[config.mk]
export PLATFORM = asap7
export DESIGN_NAME = pc_sequencer
export DESIGN_NICKNAME = d
export VERILOG_FILES = /design/src/rtl/pc_sequencer.sv
export SDC_FILE = /design/constraint.sdc
export NUM_CORES = 1
export LEC_CHECK = 0
export ABC_AREA = 1
export BUFFER_PORTS_ARGS = -buffer_cell BUFx2_ASAP7_75t_R
export CORE_MARGIN = 1.5
export CORE_UTILIZATION = 38
export CORNER = TC
export CTS_BUF_LIST = BUFx8_ASAP7_75t_R
export DETAILED_ROUTE_END_ITERATION = 12
export PLACE_DENSITY = 0.66
export SLEW_MARGIN = 20
export SYNTH_ARGS = -nofsm -noshare
export SYNTH_HDL_FRONTEND = slang
export SYNTH_SLANG_ARGS = --single-unit
[constraint.sdc]
# times in ps, capacitances in fF
create_clock -name clk -period 430 [get_ports clk]
set_input_delay 21.5 -clock clk [delete_from_list [all_inputs] [get_ports clk]]
set_output_delay 21.5 -clock clk [all_outputs]
set_load 1 [all_outputs]
[src/rtl/pc_sequencer.sv]
// Fetch-stage program counter: boot/run/halt/fault sequencing, next-PC selection,
// stall-time redirect capture and fetch-window legality checking.
module pc_sequencer #(
  parameter logic [31:0] RESET_PC    = 32'h0000_3000,
  parameter int unsigned IM_WORDS    = 4096,
  parameter int unsigned BOOT_CYCLES = 2
) (
  input  logic        clk,
  input  logic        reset,
  input  logic        stall,
  input  logic        br_valid,
  input  logic        br_taken,
  input  logic [31:0] br_target,
  input  logic        j_valid,
  input  logic [25:0] j_index,
  input  logic        jr_valid,
  input  logic [31:0] jr_target,
  input  logic        halt_req,
  output logic [31:0] pc,
  output logic [31:0] pc_plus4,
  output logic        fetch_valid,
  output logic [1:0]  state,
  output logic [31:0] exc_pc
);

  typedef enum logic [1:0] {
    S_BOOT  = 2'b00,
    S_RUN   = 2'b01,
    S_HALT  = 2'b10,
    S_FAULT = 2'b11
  } state_e;

  localparam logic [32:0] WIN_LO   = {1'b0, RESET_PC};
  localparam logic [32:0] WIN_HI   = WIN_LO + (33'(IM_WORDS) * 33'd4);
  localparam logic [3:0]  BOOT_END = 4'(BOOT_CYCLES - 1);

  state_e      state_q, state_d;
  logic [31:0] pc_q, pc_d;
  logic [3:0]  boot_cnt_q, boot_cnt_d;
  logic        pend_valid_q, pend_valid_d;
  logic [31:0] pend_tgt_q, pend_tgt_d;
  logic [31:0] exc_q, exc_d;

  logic [31:0] j_tgt;
  logic        redir_valid;
  logic [31:0] redir_tgt;
  logic [31:0] cand;
  logic        cand_legal;

  assign pc_plus4 = pc_q + 32'd4;
  assign j_tgt    = {pc_plus4[31:28], j_index, 2'b00};

  always_comb begin
    redir_valid = jr_valid | j_valid | (br_valid & br_taken);
    redir_tgt   = br_target;
    if (jr_valid)     redir_tgt = jr_target;
    else if (j_valid) redir_tgt = j_tgt;
  end

  always_comb begin
    cand = pc_plus4;
    if (pend_valid_q)     cand = pend_tgt_q;
    else if (redir_valid) cand = redir_tgt;
  end

  // 33-bit compare so a window ending at 2^32 cannot overflow
  assign cand_legal = (cand[1:0] == 2'b00) &&
                      ({1'b0, cand} >= WIN_LO) &&
                      ({1'b0, cand} <  WIN_HI);

  always_comb begin
    state_d      = state_q;
    pc_d         = pc_q;
    boot_cnt_d   = boot_cnt_q;
    pend_valid_d = pend_valid_q;
    pend_tgt_d   = pend_tgt_q;
    exc_d        = exc_q;
    unique case (state_q)
      S_BOOT: begin
        if (boot_cnt_q == BOOT_END) state_d = S_RUN;
        else                        boot_cnt_d = boot_cnt_q + 4'd1;
      end
      S_RUN: begin
        if (stall) begin
          if (redir_valid) begin
            pend_valid_d = 1'b1;
            pend_tgt_d   = redir_tgt;
          end
        end else if (halt_req) begin
          state_d      = S_HALT;
          pend_valid_d = 1'b0;
        end else begin
          pend_valid_d = 1'b0;
          if (cand_legal) begin
            pc_d = cand;
          end else begin
            state_d = S_FAULT;
            exc_d   = cand;
          end
        end
      end
      S_HALT:  ;
      S_FAULT: ;
      default: state_d = S_FAULT;
    endcase
  end

  always_ff @(posedge clk or negedge reset) begin
    if (!reset) begin
      state_q      <= S_BOOT;
      pc_q         <= RESET_PC;
      boot_cnt_q   <= '0;
      pend_valid_q <= 1'b0;
      pend_tgt_q   <= '0;
      exc_q        <= '0;
    end else begin
      state_q      <= state_d;
      pc_q         <= pc_d;
      boot_cnt_q   <= boot_cnt_d;
      pend_valid_q <= pend_valid_d;
      pend_tgt_q   <= pend_tgt_d;
      exc_q        <= exc_d;
    end
  end

  assign pc          = pc_q;
  assign state       = state_q;
  assign fetch_valid = (state_q == S_RUN);
  assign exc_pc      = exc_q;

endmodule

### Yosys cells after proc, flatten, opt, wreduce, memory -nomap -nowiden

Index checks and enable logic that the tools add are counted.

* add/subtract/negate cells: 2
* order comparisons: 2
* equality and inequality tests: 6
* mux-type cells: 11
* bitwise gates (word level): 7
* reduce and logical (&&, ||, !) cells: 11

Operators with widths (number)
* 32-bit two-way mux: 4
* 32-bit by 3-bit adder with 32-bit output (second input constant): 1
* 32-bit by 14-bit >= comparator with 1-bit output (second input constant): 1
* 32-bit by 15-bit < comparator with 1-bit output (second input constant): 1
* 4-bit AND reduction: 3
* 2-bit two-way mux: 4
* 4-bit by 1-bit adder with 4-bit output (second input constant): 1
* 4-bit by 1-bit == test with 1-bit output (second input constant): 1
* 2-bit zero test: 2
* 2-bit inequality test (second input constant): 2
* 1-bit inverter: 4
* 2-bit case mux with 2 select lines: 1
* 2-bit AND reduction: 2
* 3-bit inequality test (second input constant): 1
* 3-bit AND reduction: 1
* 2-bit by 1-bit == test with 1-bit output (second input constant): 1
* 1-bit logical AND: 2
* 1-bit two-way mux: 2
* 2-bit by 1-bit inequality test with 1-bit output (second input constant): 1
* 1-bit OR: 2
* 2-bit nonzero test: 1
* 1-bit AND: 1

* register bits after elaboration: 103
* bits of input ports: 98
* output and inout port bits: 99
* logic and storage cells: 45

### Longest topological paths before layout

Gate-level depths: netlist of the first run.

* word-level depth: 12
* gate-level depth with buffers: 19

### Least setup slack after synthesis of the first run

OpenSTA, ideal clock, no wires.

* kind: register to register
* start: reg pc_q[2], in the netlist pc[2]
* end: reg exc_q[23], in the netlist exc_pc[23]
* data arrival time: 436.4 ps
* data required time: 409.3 ps
* slack: -27.2 ps
* stages on the path, launching flop included: 17
* path buffers: 2
* cells stage by stage: DFFASRHQNx1 -> NOR2x2 -> NAND2x2 -> NOR3x2 -> XOR2x2 -> NOR2x1 -> OAI21x1 -> NAND3x1 -> NAND2x1 -> NOR2x1 -> NAND2x2 -> NOR2x2 -> NOR2x2 -> BUFx6f -> BUFx12f -> NAND2x1 -> NAND2x2

* elaborated cells between the ends (all ways): 11
* those cells by class: 1 x add/sub; 2 x order compare; 4 x mux; 1 x bitwise; 3 x reduce/logical

RTL lines
* from (decl): line 38 `logic [31:0] pc_q, pc_d;`
* from (signal assigned): line 118 `pc_q <= pc_d;`
* 32-bit by 3-bit adder with 32-bit output *: line 50 `assign pc_plus4 = pc_q + 32'd4;`
* via pc_plus4[14]: line 20 `output logic [31:0] pc_plus4,`
* 32-bit two-way mux *: line 63 `else if (redir_valid) cand = redir_tgt;`
* 32-bit two-way mux *: line 62 `if (pend_valid_q) cand = pend_tgt_q;`
* 32-bit by 14-bit >= comparator with 1-bit output: line 68 `({1'b0, cand} >= WIN_LO) &&`
* 1-bit logical AND: line 67 `assign cand_legal = (cand[1:0] == 2'b00) &&`
* 1-bit logical AND *: line 68
* 1-bit inverter (no source line) *
* 4-bit AND reduction (no source line) *
* to (signal assigned): line 115 `exc_q <= '0;`
* to (signal assigned): line 122 `exc_q <= exc_d;`
* to (decl): line 42 `logic [31:0] exc_q, exc_d;`

Mark *: on every way through the listed nets, which the timed path passes. The rest lies on a longest branch.
A chain may end at the register's enable or synchronous reset.

### Worst setup path after layout of the first run

* start: reg pc_q[2], in the netlist pc[2]
* end: reg exc_q[26], in the netlist exc_pc[26]

* longest elaborated chain between the ends: 10
* elaborated cells between the ends (all ways): 11
* those cells by class: 1 x add/sub; 2 x order compare; 4 x mux; 1 x bitwise; 3 x reduce/logical

RTL lines
* 32-bit by 3-bit adder with 32-bit output *: line 50
* 32-bit two-way mux: line 57 `else if (j_valid) redir_tgt = j_tgt;`
* 32-bit two-way mux: line 56 `if (jr_valid) redir_tgt = jr_target;`
* 32-bit two-way mux *: line 63
* 32-bit two-way mux *: line 62
* 32-bit by 14-bit >= comparator with 1-bit output: line 68
* 1-bit logical AND: line 67
* 1-bit logical AND: line 68
* 1-bit inverter (no source line)
* 4-bit AND reduction (no source line)

Mark *: on every way between the ends. The rest lies on a longest branch, timed or not.

==> metrics.csv, run 1 <==
metric,value,unit
status,"finished, violations left",
failing checks,"hold timing, setup timing",
CP cell instances,NOR2x2 -> NAND2x2 -> BUFx6f -> NOR3x2 -> XOR2x2 -> NOR2x1 -> OAI21x1 -> NAND2x2 -> NAND2x1 -> NAND2x1 -> NOR2x1 -> NAND2x2 -> INVx2 -> NAND2x2 -> NAND2x2 -> BUFx6f -> NAND2x1 -> NAND2x2,
Worst Clk Skew,5.35,ps
gpl congestion,0.563,
Reg area,39.0,um^2
drt pass-1 iters,4,
post-route ant nets,0,
num rows,63,
Initial Util,0.388,
Mapped Avg Cell Area,0.124,um^2
CTS tree,done,
Synth-to-Final Area Change,31.4,%
DR vias,9154,
IO Port Bufs,196,
synth top area cells,"DFFASRHQNx1 (34%), NAND2x1 (9.7%), NOR2x1 (8.1%)",
critical setup path kind,register to register,
synth unique cells,31,
top cell type's share of synthesized area,0.343,
"Seq/Total Area, Yosys",0.343,
Initial DRC Count,154,
Hold Path Class,primary input to async pin,
Buf/Inv on CP,3,
core area,294,um^2
footprint of the multi-input gates,63.9,um^2
top post-synthesis cells by count,"INVx1 (171), NAND2x1 (126), NOR2x1 (106)",
dpl hpwl,2.48,mm
Period minus WS final,452,ps
placed cells,1404,
Peak VDD IR,1.41,mV
# diodes,0,
"Power, Total",497,uW
grt ovf,0,
Worst setup EP type,register,
post-synth top area cell,DFFASRHQNx1,
CP Launch Point,pc[2],
max cap viols,0,
"Slew Viols, Final",0,
CP max stage cell,DFFASRHQNx1,
layout cell share with drive strength beyond 1,0.379,
DR vias/cell,6.29,
htree depth,3,
Final period util,1.05,
Pwr Density,3320,nW/um^2
clk sink count,103,
slew margin rel.,0.648,
first-pass GRT wire length,4.62,mm
total CTS buffers,9,
CTS root buffer,BUFx8,
DR DRC count,0,
cell mode on critical path,NAND2x2,
most frequent cell after synthesis,INVx1,
Slew @ Worst Pin,113,ps
RSZ-0062 raised after global routing,true,
setup violators final,63,
Synth Cell Area,114,um^2
Tot GR Track Use,0.0891,
Die Ht,20.3,um
die width,20.3,um
CP startpoint kind,register,
Crit path largest cell delay,69,ps
Post-Synthesis Cells,919,
Wirelength per Cell,2.09,um
Synth Flop Type,DFFASRHQNx1,
final worst setup slack,-21.8,ps
"CP delay by family, top",simple AND/OR/NAND/NOR gates,
largest net degree at the start of global routing,61,
Min Hold Slack,-0.431,ps
vias in the first global route,8607,
"Warnings, synthesis",1,
Nets,1423,
Leak,0.136,uW
clk slew on worst S/H paths,20,ps
synthesized flop and latch total,103,
"Hold Vio Cnt, Final",1,
die area,413,um^2
IO Count,197,
CP Data Arrival Time,491,ps
worst skew pair latency,58,ps
worst-path fanout max,7,
Longest Clk Path Bufs,2,
R2R Path Start,pc[2],
Critical Path RT,469,ps
Fill cells,1640,
FMAX,2210,MHz
Finished Layout Cells,1456,
share of flip-flops with an asynchronous set or reset,1.00,
final WL,3.04,mm
[cell type report]
class	instances	share of cell area
clock inverters	6	0.00360
well taps	126	0.0246
flip-flops and latches	103	0.261
tie cells	103	0.0301
clock buffers	10	0.0117
multi-input cells	593	0.427
repair buffers	335	0.189
inverters	180	0.0537
[cell usage in the layout, fill, tap and decap left out, types with 2 or more instances in the layout]
cell type,netlist,routed
AND2x2,59,59
AND3x1,6,6
AO21x1,43,43
AO221x1,15,15
AO22x1,9,9
AOI21x1,46,46
AOI221x1,2,2
AOI22x1,9,9
BUFx10,0,2
BUFx12f,1,2
BUFx2,31,203
BUFx3,6,108
BUFx4f,0,2
BUFx6f,4,17
BUFx8,0,10
DFFASRHQNx1,103,103
INVx1,171,169
INVx2,9,13
INVx6,0,2
NAND2x1,126,115
NAND2x2,19,30
NAND3x1,21,21
NOR2x1,106,105
NOR2x2,12,13
NOR3x1,3,3
NOR3x2,2,2
OA21x2,10,10
OA22x2,6,6
OAI21x1,76,76
OR2x2,6,6
TIEHIx1,1,103
XOR2x2,14,14
[kinds of logic after synthesis]
| group | synth area share |
|---|---|
| AND/OR/NAND/NOR | 0.315 |
| buffers and inverters | 0.102 |
| AO/OA/AOI/OAI | 0.220 |
| flip-flops | 0.343 |
| XOR/XNOR | 0.0197 |
| other | 0.000384 |
[stage by stage]
step,TNS (ps),cell area [um^2],util,setup slack [ps]
floorplan,-1128,119,-,-27.2
global placement,-696,143,0.485,-17.0
detailed placement,-1028,143,0.485,-22.4
CTS,-925,147,0.501,-20.8
global route,-2151,150,0.509,-39.0
finish,-1118,150,0.509,-21.8
[metal layers]
metal  GRT usage  wire length [um]
M2         0.203              1140
M4        0.0227               283
M3         0.174              1410
M7             0                 0
M5        0.0368               206
M6             0                 0
[what timing repair did]
item                                    CTS  global route
gates resized for setup                  20             7
pin swaps                                24            12
cloned                                    3             0
setup buffers                             9            16
endpoints found under the hold margin    21            24
hold buffers                              7             1
endpoints found under the setup margin   66            66
[worst paths after layout]
| check | end | slack [ps] | cells after the start |
|---|---|---|---|
| worst min register to register | state[1] | 66 | 1 |
| min in group clk | pend_tgt_q[19] | 2 | 4 |
| worst min-delay path | boot_cnt_q[2] | -0.4 | 3 |
| max in group asynchronous | exc_pc[26] | 290 | 5 |
| worst max register to register | exc_pc[26] | -22 | 18 |
| worst max-delay path | exc_pc[26] | -22 | 18 |
[flip-flops by register name, summed over array words and instances (netlist names)]
name	flops
exc_pc	32
pc	32
pend_tgt_q	32
boot_cnt_q	4
state	2
pend_valid_q	1
[tightest hold or removal path, cell delays in order]
cell and delay [ps]:
BUFx2 13, BUFx2 15, BUFx3 39
[report_power, final]
part	leakage [uW]	switching [uW]	internal (uW)
registers	0.0167	0	181
logic	0.117	69.1	53.6
clock network	0.00303	107	86.5
No activity file was read; power rests on OpenSTA's default activity.
==> inputs of run 2 (changes only) <==
Settings changed: PLACE_DENSITY 0.66 to 0.68.
==> metrics.csv, run 2 (synthesis results as in run 1) <==
metric,value,unit
status,"finished, violations left",
failing checks,setup timing,
cell mode on critical path,NOR2x2,
Tot GR Track Use,0.0876,
"commonest non-fill, non-tap cell in the layout",BUFx2,
CP Data Arrival Time,486,ps
"Power, Total",486,uW
grt ovf,0,
Synth-to-Final Area Change,31.1,%
first-pass GRT wire length,4.56,mm
layout cell share with drive strength beyond 1,0.373,
Period minus WS final,447,ps
Slew @ Worst Pin,217,ps
worst skew pair latency,58,ps
RSZ-0062 raised after global routing,true,
sw power,174,uW
Worst setup EP type,register,
Pwr Density,3250,nW/um^2
FMAX,2240,MHz
CP cell instances,NOR2x2 -> NAND2x2 -> BUFx6f -> NOR2x2 -> NAND2x2 -> OAI21x1 -> NAND2x1 -> OAI21x1 -> NOR2x1 -> OAI21x1 -> NOR2x1 -> NAND3x1 -> NOR2x2 -> NOR2x2 -> BUFx6f -> NAND2x1 -> NAND2x1,
Crit path largest cell delay,74,ps
drt pass-1 iters,4,
Sequential Power Share,0.372,
worst-path fanout max,13,
DR vias/cell,6.30,
setup violators final,63,
internal power,312,uW
DR vias,9184,
Nets,1424,
num rows,63,
"Slew Viols, Final",0,
htree depth,3,
Worst Clk Skew,5.24,ps
IO Port Bufs,196,
Wirelength per Cell,2.06,um
Peak VDD IR,1.55,mV
max cap viols,0,
die area,413,um^2
critical setup path kind,register to register,
switch share,0.358,
IO Count,197,
dpl hpwl,2.46,mm
final WL,3.01,mm
gpl congestion,0.569,
Clk pwr share,0.381,
total CTS buffers,9,
CP max stage cell,DFFASRHQNx1,
slew margin rel.,0.322,
Comb pwr share,0.247,
DR DRC count,0,
Die Ht,20.3,um
final worst setup slack,-17.1,ps
CTS root buffer,BUFx8,
CP startpoint kind,register,
most frequent cells in the layout,"BUFx2 (202), INVx1 (171), NAND2x1 (123), BUFx3 (114), NOR2x1 (105)",
die width,20.3,um
Leak,0.136,uW
sum of negative setup slack,-739,ps
Hold Path Class,primary input to register,
clk sink count,103,
clk slew on worst S/H paths,23,ps
vias in the first global route,8596,
# diodes,0,
CTS tree,done,
post-route ant nets,0,
core area,294,um^2
Longest Clk Path Bufs,2,
"Hold Vio Cnt, Final",0,
Initial DRC Count,143,
Critical Path RT,469,ps
Initial Util,0.388,
largest net degree at the start of global routing,66,
Final period util,1.04,
-- run 2: cell count changes in the layout (fill, tap and decap cells not counted), moves of 2 or more --
cell / change
AND2x2: -8
AND2x4: +8
BUFx10: -2
BUFx3: +6
INVx1: +2
INVx2: -2
NAND2x1: +8
NAND2x2: -8
NAND3x1: -2
NAND3x2: +2
-- run 2: final timing paths --
| kind | startpoint | to | slack, ps | depth (start not counted) |
|---|---|---|---|---|
| worst max register to register | pc[5] | exc_pc[11] | -17 | 17 |
| worst min register to register | state[1] | state[1] | 65 | 1 |
| min in group asynchronous | reset | boot_cnt_q[2] | 9 | 2 |
| max in group asynchronous | reset | exc_pc[25] | 288 | 3 |
| worst max-delay path | pc[5] | exc_pc[11] | -17 | 17 |
| worst min-delay path | br_target[15] | pend_tgt_q[15] | 3 | 5 |
-- run 2: final cells by class --
type                            instances  area, um^2
Clock buffer                            9        1.57
Tap cell                              126        3.67
Timing Repair Buffer                  336        27.8
Inverter                              180        8.02
Clock inverter                          7       0.598
Sequential cell                       103        39.0
Multi-Input combinational cell        593        64.2
Tie cell                              103        4.51
Fill cell                            1596         145
-- run 2: power by group through the flow --
stage / logic [uW] / registers (uW) / clock network, uW
2_1_floorplan: 73.4 / 187 / 0
3_3_place_gp: 116 / 187 / 0
3_5_place_dp: 116 / 187 / 0
4_1_cts: 119 / 181 / 188
5_1_grt: 126 / 181 / 196
6_report: 120 / 181 / 185
-- run 2: what timing repair did --
action,4_1_cts,5_1_grt
setup buffers,14,4
hold buffers,7,0
cloned,2,2
setup endpoints to repair,63,66
resized for setup,24,4
pin swaps,11,6
hold endpoints to repair,5,0
-- run 2: routing by layer --
layer	global-route usage	routed length [um]	vias up
M1	-	-	3555
M2	0.205	1140	4922
M3	0.168	1370	555
M4	0.0235	306	152
M5	0.0331	189	0
M6	0	0	0
M7	0	0	-
-- run 2: through the flow --
| step | utilization | cells | hold WS (ps) | cell area (um^2) | setup WS (ps) |
|---|---|---|---|---|---|
| 2_1_floorplan | - | 1021 | -5.17 | 119 | -27.2 |
| 3_3_place_gp | 0.487 | 1412 | 55.2 | 143 | -14.8 |
| 3_5_place_dp | 0.487 | 1412 | 55.9 | 143 | -22.8 |
| 4_1_cts | 0.506 | 1451 | 1.79 | 149 | -12.8 |
| 5_1_grt | 0.508 | 1457 | 1.90 | 149 | -31.6 |
| 6_report | 0.508 | 1457 | 2.81 | 149 | -17.1 |
-- run 2: critical path, delay by kind of cell (launching register included) --
kind,cells,cell delay (ps)
buffers and inverters,2,49
AOI/OAI and AO/OA,3,60
DFF,1,74
and+or+nand+nor,12,232
==> inputs of run 3 (changes only) <==
Settings changed: CORE_MARGIN 1.5 to 1.
==> metrics.csv, run 3 (synthesis results as in run 1) <==
metric,value,unit
most frequent cells in the layout,"BUFx2 (202), INVx1 (167), BUFx3 (109), NAND2x1 (105), NOR2x1 (104)",
"Hold Vio Cnt, Final",0,
core area,294,um^2
worst-path fanout max,8,
post-route ant nets,0,
R2R depth,18,
status,"finished, violations left",
die area,373,um^2
Tot GR Track Use,0.0979,
CP Launch Point,pc[3],
clk sink count,103,
final worst setup slack,-27.0,ps
Synth-to-Final Area Change,32.7,%
Initial Util,0.388,
grt ovf,0,
Worst R2R Setup Slack,-27,ps
largest net degree at the start of global routing,65,
Peak VDD IR,1.44,mV
Pwr Density,3270,nW/um^2
Clk pwr share,0.389,
num rows,63,
FMAX,2190,MHz
vias in the first global route,8584,
Final period util,1.06,
CP max stage cell,DFFASRHQNx1,
"Slew Viols, Final",0,
IO Count,197,
CTS tree,done,
CP cell instances,NOR2x2 -> NAND2x2 -> NOR3x2 -> BUFx3 -> AOI21x1 -> OAI21x1 -> AOI21x1 -> INVx2 -> NOR2x1 -> NAND2x1 -> NOR2x1 -> NAND2x1 -> NOR2x1 -> NAND2x2 -> NAND2x2 -> BUFx6f -> NAND2x1 -> NAND2x1,
Finished Layout Cells,1457,
CTS root buffer,BUFx8,
switch share,0.353,
final WL,2.98,mm
Comb pwr share,0.245,
CP Data Arrival Time,497,ps
Longest Clk Path Bufs,2,
Worst setup EP type,register,
drt pass-1 iters,4,
Slew @ Worst Pin,219,ps
total CTS buffers,9,
setup violators final,64,
Worst Clk Skew,5.73,ps
RSZ-0062 raised after global routing,true,
cell mode on critical path,NAND2x1,
Nets,1424,
Hold Path Class,primary input to register,
critical setup path kind,register to register,
DR vias/cell,6.38,
Setup crit end,exc_pc[16],
sw power,175,uW
Sequential Power Share,0.366,
Period minus WS final,457,ps
# diodes,0,
internal power,320,uW
DR vias,9296,
Setup WS pre-CTS,-22.8,ps
max cap viols,0,
Critical Path RT,470,ps
gpl congestion,0.604,
first-pass GRT wire length,4.50,mm
die width,19.3,um
layout cell share with drive strength beyond 1,0.390,
CP startpoint kind,register,
"Power, Total",495,uW
dpl hpwl,2.36,mm
Leak,0.140,uW
Initial DRC Count,188,
Die Ht,19.3,um
placed cells,1405,
IO Port Bufs,196,
htree depth,3,
R2R Path Start,pc[3],
Crit path largest cell delay,71,ps
slew margin rel.,0.317,
worst skew pair latency,59,ps
Wirelength per Cell,2.05,um
clk slew on worst S/H paths,22,ps
failing checks,setup timing,
DR DRC count,0,
"commonest non-fill, non-tap cell in the layout",BUFx2,
sum of negative setup slack,-1334,ps
Critical R2R Capture,exc_pc[16],
run 3: timing repair:
action                                 in CTS  in global routing
pin swaps                                  30                 26
hold buffers                                7                  0
setup endpoints to repair                  66                 66
gates cloned                                6                  0
resized for setup                          38                 23
setup buffers                              10                 15
endpoints found under the hold margin      12                  0
run 3: power groups by stage:
stage                     Combinational [uW]  Sequential (uW)  Clock [uW]
after floorplan                         73.4              187           0
after global placement                   115              187           0
after detailed placement                 115              187           0
after CTS                                118              181         194
after global routing                     128              181         201
final                                    121              181         192
run 3: how the worst min path moves through the flow:
stage | start | endpoint | slack, ps | cells past startpoint
final | br_target[15] | pend_tgt_q[15] | 2 | 5
after global routing | br_target[15] | pend_tgt_q[15] | 1 | 5
after CTS | br_target[15] | pend_tgt_q[15] | 0.1 | 5
after detailed placement | j_index[13] | pend_tgt_q[15] | 55 | 3
after global placement | j_index[13] | pend_tgt_q[15] | 55 | 3
after floorplan | reset | pc[12] | -5 | 0
run 3: critical path: cells and delay by family (launching register included):
family,cells,cell delay [ps]
simple gates,12,232
buf+inv,3,75
flops,1,71
compound gates,3,54
run 3: cell type report:
type	instances	area [um^2]
clock buffer	10	1.75
tie	103	4.51
clock inverter	6	0.539
inverter	180	8.06
tap	126	3.67
sequential	103	39.0
timing repair buffer	336	28.3
multi-input combinational	593	65.2
fill	1572	143
run 3: metal layers:
layer | vias up | track usage | wire length, um
M5 | 0 | 0.0325 | 163
M1 | 3555 | - | -
M4 | 147 | 0.0218 | 273
M7 | - | 0 | 0
M3 | 554 | 0.194 | 1420
M2 | 5040 | 0.230 | 1130
M6 | 0 | 0 | 0
run 3: per-stage QoR:
stage          hold WS (ps)  utilization  cell area (um^2)
3_5_place_dp           54.6        0.485               143
2_1_floorplan         -5.17            -               119
6_report               2.44        0.514               151
5_1_grt                1.21        0.514               151
3_3_place_gp           54.5        0.485               143
4_1_cts               0.112        0.506               149
